[config.mk]
export PLATFORM = asap7
export DESIGN_NAME = mux_serializer
export DESIGN_NICKNAME = d
export VERILOG_FILES = /design/src/rtl/mux_serializer_pkg.sv /design/src/rtl/mux_serializer_mux8_sel.sv /design/src/rtl/mux_serializer.sv
export SDC_FILE = /design/constraint.sdc
export NUM_CORES = 1
export LEC_CHECK = 0
export BUFFER_PORTS_ARGS = -buffer_cell BUFx2_ASAP7_75t_R
export CELL_PAD_IN_SITES_DETAIL_PLACEMENT = 0
export CELL_PAD_IN_SITES_GLOBAL_PLACEMENT = 1
export CORE_MARGIN = 1
export CORE_UTILIZATION = 41
export CORNER = BC
export CTS_CLUSTER_DIAMETER = 50
export DETAILED_ROUTE_END_ITERATION = 6
export MAX_ROUTING_LAYER = M5
export PLACE_DENSITY = 0.85
export RECOVER_POWER = 100
export SLEW_MARGIN = 15
export SYNTH_ARGS = -nofsm -noshare
export SYNTH_HDL_FRONTEND = slang
export SYNTH_SLANG_ARGS = --single-unit
export TNS_END_PERCENT = 20
[constraint.sdc]
# times in ps, capacitances in fF
create_clock -name clk -period 150 [get_ports clk]
set_input_delay 7.5 -clock clk [delete_from_list [all_inputs] [get_ports clk]]
set_output_delay 7.5 -clock clk [all_outputs]
set_load 1 [all_outputs]
[src/rtl/mux_serializer_pkg.sv]
// Shared constants and FSM encoding for the mux serializer.
package mux_serializer_pkg;

    localparam int unsigned WORD_W = 8;
    localparam int unsigned SEL_W  = 3;

    typedef enum logic {
        IDLE  = 1'b0,
        SHIFT = 1'b1
    } state_e;

endpackage : mux_serializer_pkg

[src/rtl/mux_serializer_mux8_sel.sv]
// Combinational 8:1 bit selector driven by the serializer's select code.
module mux8_sel
    import mux_serializer_pkg::*;
(
    input  logic [SEL_W-1:0]  select,
    input  logic [WORD_W-1:0] hold,
    output logic              q
);

    // Route the indexed bit of the holding register to q.
    always_comb begin
        q = hold[select];
    end

endmodule : mux8_sel

[src/rtl/mux_serializer.sv]
// Parallel-to-serial converter: captures an 8-bit word and walks an 8:1 mux
// select code across it, holding each bit for DIV clock cycles.
module mux_serializer
    import mux_serializer_pkg::*;
#(
    parameter bit          MSB_FIRST = 1'b0,
    parameter int unsigned DIV       = 1
) (
    input  logic              clk,
    input  logic              rst,
    input  logic [WORD_W-1:0] in_data,
    input  logic              in_valid,
    output logic              in_ready,
    output logic [SEL_W-1:0]  select,
    output logic              q,
    output logic              q_valid,
    output logic              first,
    output logic              done
);

    localparam int unsigned CNT_W = (DIV > 1) ? $clog2(DIV) : 1;
    localparam logic [CNT_W-1:0] CNT_LAST  = CNT_W'(DIV - 1);
    localparam logic [SEL_W-1:0] FIRST_SEL = MSB_FIRST ? SEL_W'(WORD_W - 1) : SEL_W'(0);
    localparam logic [SEL_W-1:0] LAST_SEL  = MSB_FIRST ? SEL_W'(0) : SEL_W'(WORD_W - 1);

    state_e            state_q, state_d;
    logic [WORD_W-1:0] hold_q, hold_d;
    logic [SEL_W-1:0]  sel_q, sel_d;
    logic [CNT_W-1:0]  cnt_q, cnt_d;
    logic              done_q, done_d;
    logic              mux_bit;

    // State, holding register, select and divider registers.
    always_ff @(posedge clk or posedge rst) begin
        if (rst) begin
            state_q <= IDLE;
            hold_q  <= '0;
            sel_q   <= '0;
            cnt_q   <= '0;
            done_q  <= 1'b0;
        end else begin
            state_q <= state_d;
            hold_q  <= hold_d;
            sel_q   <= sel_d;
            cnt_q   <= cnt_d;
            done_q  <= done_d;
        end
    end

    // Next-state: accept in IDLE, step select every DIV cycles in SHIFT.
    always_comb begin
        state_d = state_q;
        hold_d  = hold_q;
        sel_d   = sel_q;
        cnt_d   = cnt_q;
        done_d  = 1'b0;
        case (state_q)
            IDLE: begin
                if (in_valid) begin
                    state_d = SHIFT;
                    hold_d  = in_data;
                    sel_d   = FIRST_SEL;
                    cnt_d   = '0;
                end
            end
            SHIFT: begin
                if (cnt_q == CNT_LAST) begin
                    cnt_d = '0;
                    if (sel_q == LAST_SEL) begin
                        // Park select at 0 so IDLE presents a clean code.
                        state_d = IDLE;
                        sel_d   = '0;
                        done_d  = 1'b1;
                    end else if (MSB_FIRST) begin
                        sel_d = sel_q - SEL_W'(1);
                    end else begin
                        sel_d = sel_q + SEL_W'(1);
                    end
                end else begin
                    cnt_d = cnt_q + CNT_W'(1);
                end
            end
            default: begin
                state_d = IDLE;
            end
        endcase
    end

    mux8_sel u_mux (
        .select (sel_q),
        .hold   (hold_q),
        .q      (mux_bit)
    );

    // Outputs decoded from registered state only.
    always_comb begin
        in_ready = (state_q == IDLE);
        q_valid  = (state_q == SHIFT);
        select   = sel_q;
        q        = (state_q == SHIFT) & mux_bit;
        first    = (state_q == SHIFT) && (sel_q == FIRST_SEL);
        done     = done_q;
    end

endmodule : mux_serializer
==> summary.md <==
| Metric | Value |
|---|---|
| Fraction of final layout cells sized beyond drive strength 1 | `47.4%` |
| Status | `finished with violations` |
| GPL Wtd Cong | `0.503` |
| H-tree Lvls | `1` |
| Top cells by count, synth | `DFFASRHQNx1, NAND2x1, OA21x2, INVx1` |
| WL final | `178 µm` |
| Power Dens Cells | `57300 nW/µm²` |
| CTS tree | `built` |
| Max Slew Vio Count | `0` |
| Via Count | `747` |
| WL/cell | `1.19 µm` |
| ANT nets after route | `0` |
| Gate Count Post-Synth | `69` |
| Largest net degree at the start of global routing | `17` |
| Fin Setup TNS | `-33.6 ps` |
| Tcrit/Tclk final | `118%` |
| Final setup viols | `2` |
| Mapped cell area | `9.80 µm²` |
| Unrepaired setup endpoints after global routing | `true` |
| Number of global-route vias before repair | `659` |
| Die H | `6.89 µm` |
| CTS Root Cell | `BUFx2` |
| Violated checks | `negative setup slack` |
| Ant diodes | `0` |
| Clk sinks | `13` |
| Total gr overflow | `0` |
| Worst path required time | `143 ps` |
| F_max | `5650 MHz` |
| Critical path endpoint category | `primary output` |
| Worst EP arrival | `169 ps` |
| Worst Setup Path Type | `register to primary output` |
| Die area | `47.4 µm²` |
| Nets@finish | `128` |
| Worst-path clk slew | `18 ps` |
| Num CTS Buffers | `3` |
| Fraction of registers with async set/reset | `100%` |
| CP startpoint kind | `register` |
| Final hold vios | `0` |
| Post-Syn Area per Cell | `0.142 µm²` |
| Die W | `6.89 µm` |
| Min-delay worst type | `primary input to register` |
| Largest cells by area after synthesis | `DFFASRHQNx1, NAND2x1, OA21x2` |
| Area share of the leading cell type in the synthesized netlist | `50.3%` |
| Final Cell Area | `13.9 µm²` |
| Hpwl dp | `133 µm` |
| Starting Density | `43.9%` |
| Synth Register Bits | `13` |
| Leakage | `6.76 nW` |
| Register area share after synthesis | `50.3%` |
| Synth-to-Final Area Change | `42.0%` |
| Top-level port count | `19` |
| Synth area leader | `DFFASRHQNx1` |
| Core box area | `22.3 µm²` |
| Number of distinct library cells after synthesis | `17` |
| Buffers added on ports | `18` |
| Max clock buf depth | `2` |
| Synth Warn # | `1` |
| First-pass GRT wire length | `282 µm` |
| Final setup skew | `2.13 ps` |
| Max rail drop VDD | `15900 µV` |
| Iter 0 DRT Violations | `2` |
| Router iterations before antenna repair | `2` |
| Num rows | `17` |
| Final Util | `62.4%` |
| Cell Area, Placed | `12.7 µm²` |
| Worst-Margin Slew | `106 ps` |
| DRC viols | `0` |
| Post-route setup slack | `-26.9 ps` |
| Reported max-cap violation count | `0` |
| Overall fraction of global-route tracks in use | `5.94%` |
| Post-synth top flop | `DFFASRHQNx1` |
| Minimum clock period | `177 ps` |
| Clock latency on the worst-skew pair | `30 ps` |
| CP max FO | `9` |
| Vias/cell | `4.98` |
| Slew headroom | `66.9%` |
-- what timing repair did --
action                                  in CTS  in global routing
pin swaps                                    0                  0
hold buffers                                 9                  1
endpoints found under the setup margin       2                  2
endpoints found under the hold margin       21                  1
setup buffers                                2                  0
resized for setup                            3                  1
-- layout by cell type (no fill, tap or decap), drive strengths merged --
cell type  instances
TIEHI             13
AND4               1
NAND2             14
AO21               4
NOR2               1
AND3               3
OR3                3
INV               11
DFFASRHQN         13
OA21               9
BUF               38
OA211              4
OAI21              2
-- final timing paths --
kind / from / to / slack [ps] / cells after the start
min reg2reg: hold_q[3] / hold_q[3] / 49 / 2
max in group asynchronous: rst / hold_q[6] / 130 / 3
max: select[0] / q / -27 / 6
min: in_data[0] / hold_q[0] / 2 / 3
min in group asynchronous: rst / select[2] / 4 / 3
max reg2reg: select[0] / select[2] / 6 / 6
-- sequential cells by signal, indices dropped and copies added (netlist names) --
signal and cells:
done 1, hold_q 8, q_valid 1, select 3
-- where the power goes --
part / internal [mW] / switching [mW]
Sequential: 0.222 / 0.0520
Combinational: 0.257 / 0.190
Clock: 0.0354 / 0.0414
Total: 0.515 / 0.283
-- layer usage --
| layer | wire length (µm) | GRT usage, % | vias to the layer above |
|---|---|---|---|
| M6 | 0 | - | 0 |
| M7 | 0 | - | - |
| M4 | 10 | 1.89 | 13 |
| M2 | 73 | 10.2 | 405 |
| M5 | 8 | 2.19 | 0 |
| M3 | 85 | 8.25 | 26 |
| M1 | - | - | 303 |
-- per-stage QoR --
stage                     hold WS [ps]  total power, mW  setup slack [ps]  cells
final                             1.91            0.798             -26.9    150
after global routing             0.170            0.826             -31.6    150
after CTS                         1.26            0.804             -27.0    149
after detailed placement          24.0            0.699              5.35    134
after global placement            23.9            0.696              5.94    134
after floorplan                   10.1            0.603              11.7     81
-- area by class of cell --
| cell class | count | area (µm²) |
|---|---|---|
| tap | 34 | 0.991 |
| fill | 149 | 8.40 |
| timing repair buffer | 34 | 2.62 |
| tie | 13 | 0.569 |
| clock buffer | 4 | 0.292 |
| inverter | 11 | 0.525 |
| multi-input combinational | 41 | 3.98 |
| sequential | 13 | 4.93 |
-- cell families after synthesis --
kind of cell / count (synthesis) / share of synthesized area [%]
AO/OA/AOI/OAI: 19 / 20.1
buffers and inverters: 14 / 8.63
flip-flops: 13 / 50.3
other: 1 / 0.446
AND/OR/NAND/NOR: 22 / 20.5
-- worst max-delay path: stages, from the launching register on --
cell	delay [ps]
DFFASRHQNx1	43
BUFx6f	18
NAND2x2	6
OA211x2	25
OR3x1	20
AND3x2	13
BUFx3	12
Note: power is estimated with default switching activity, not from simulation.
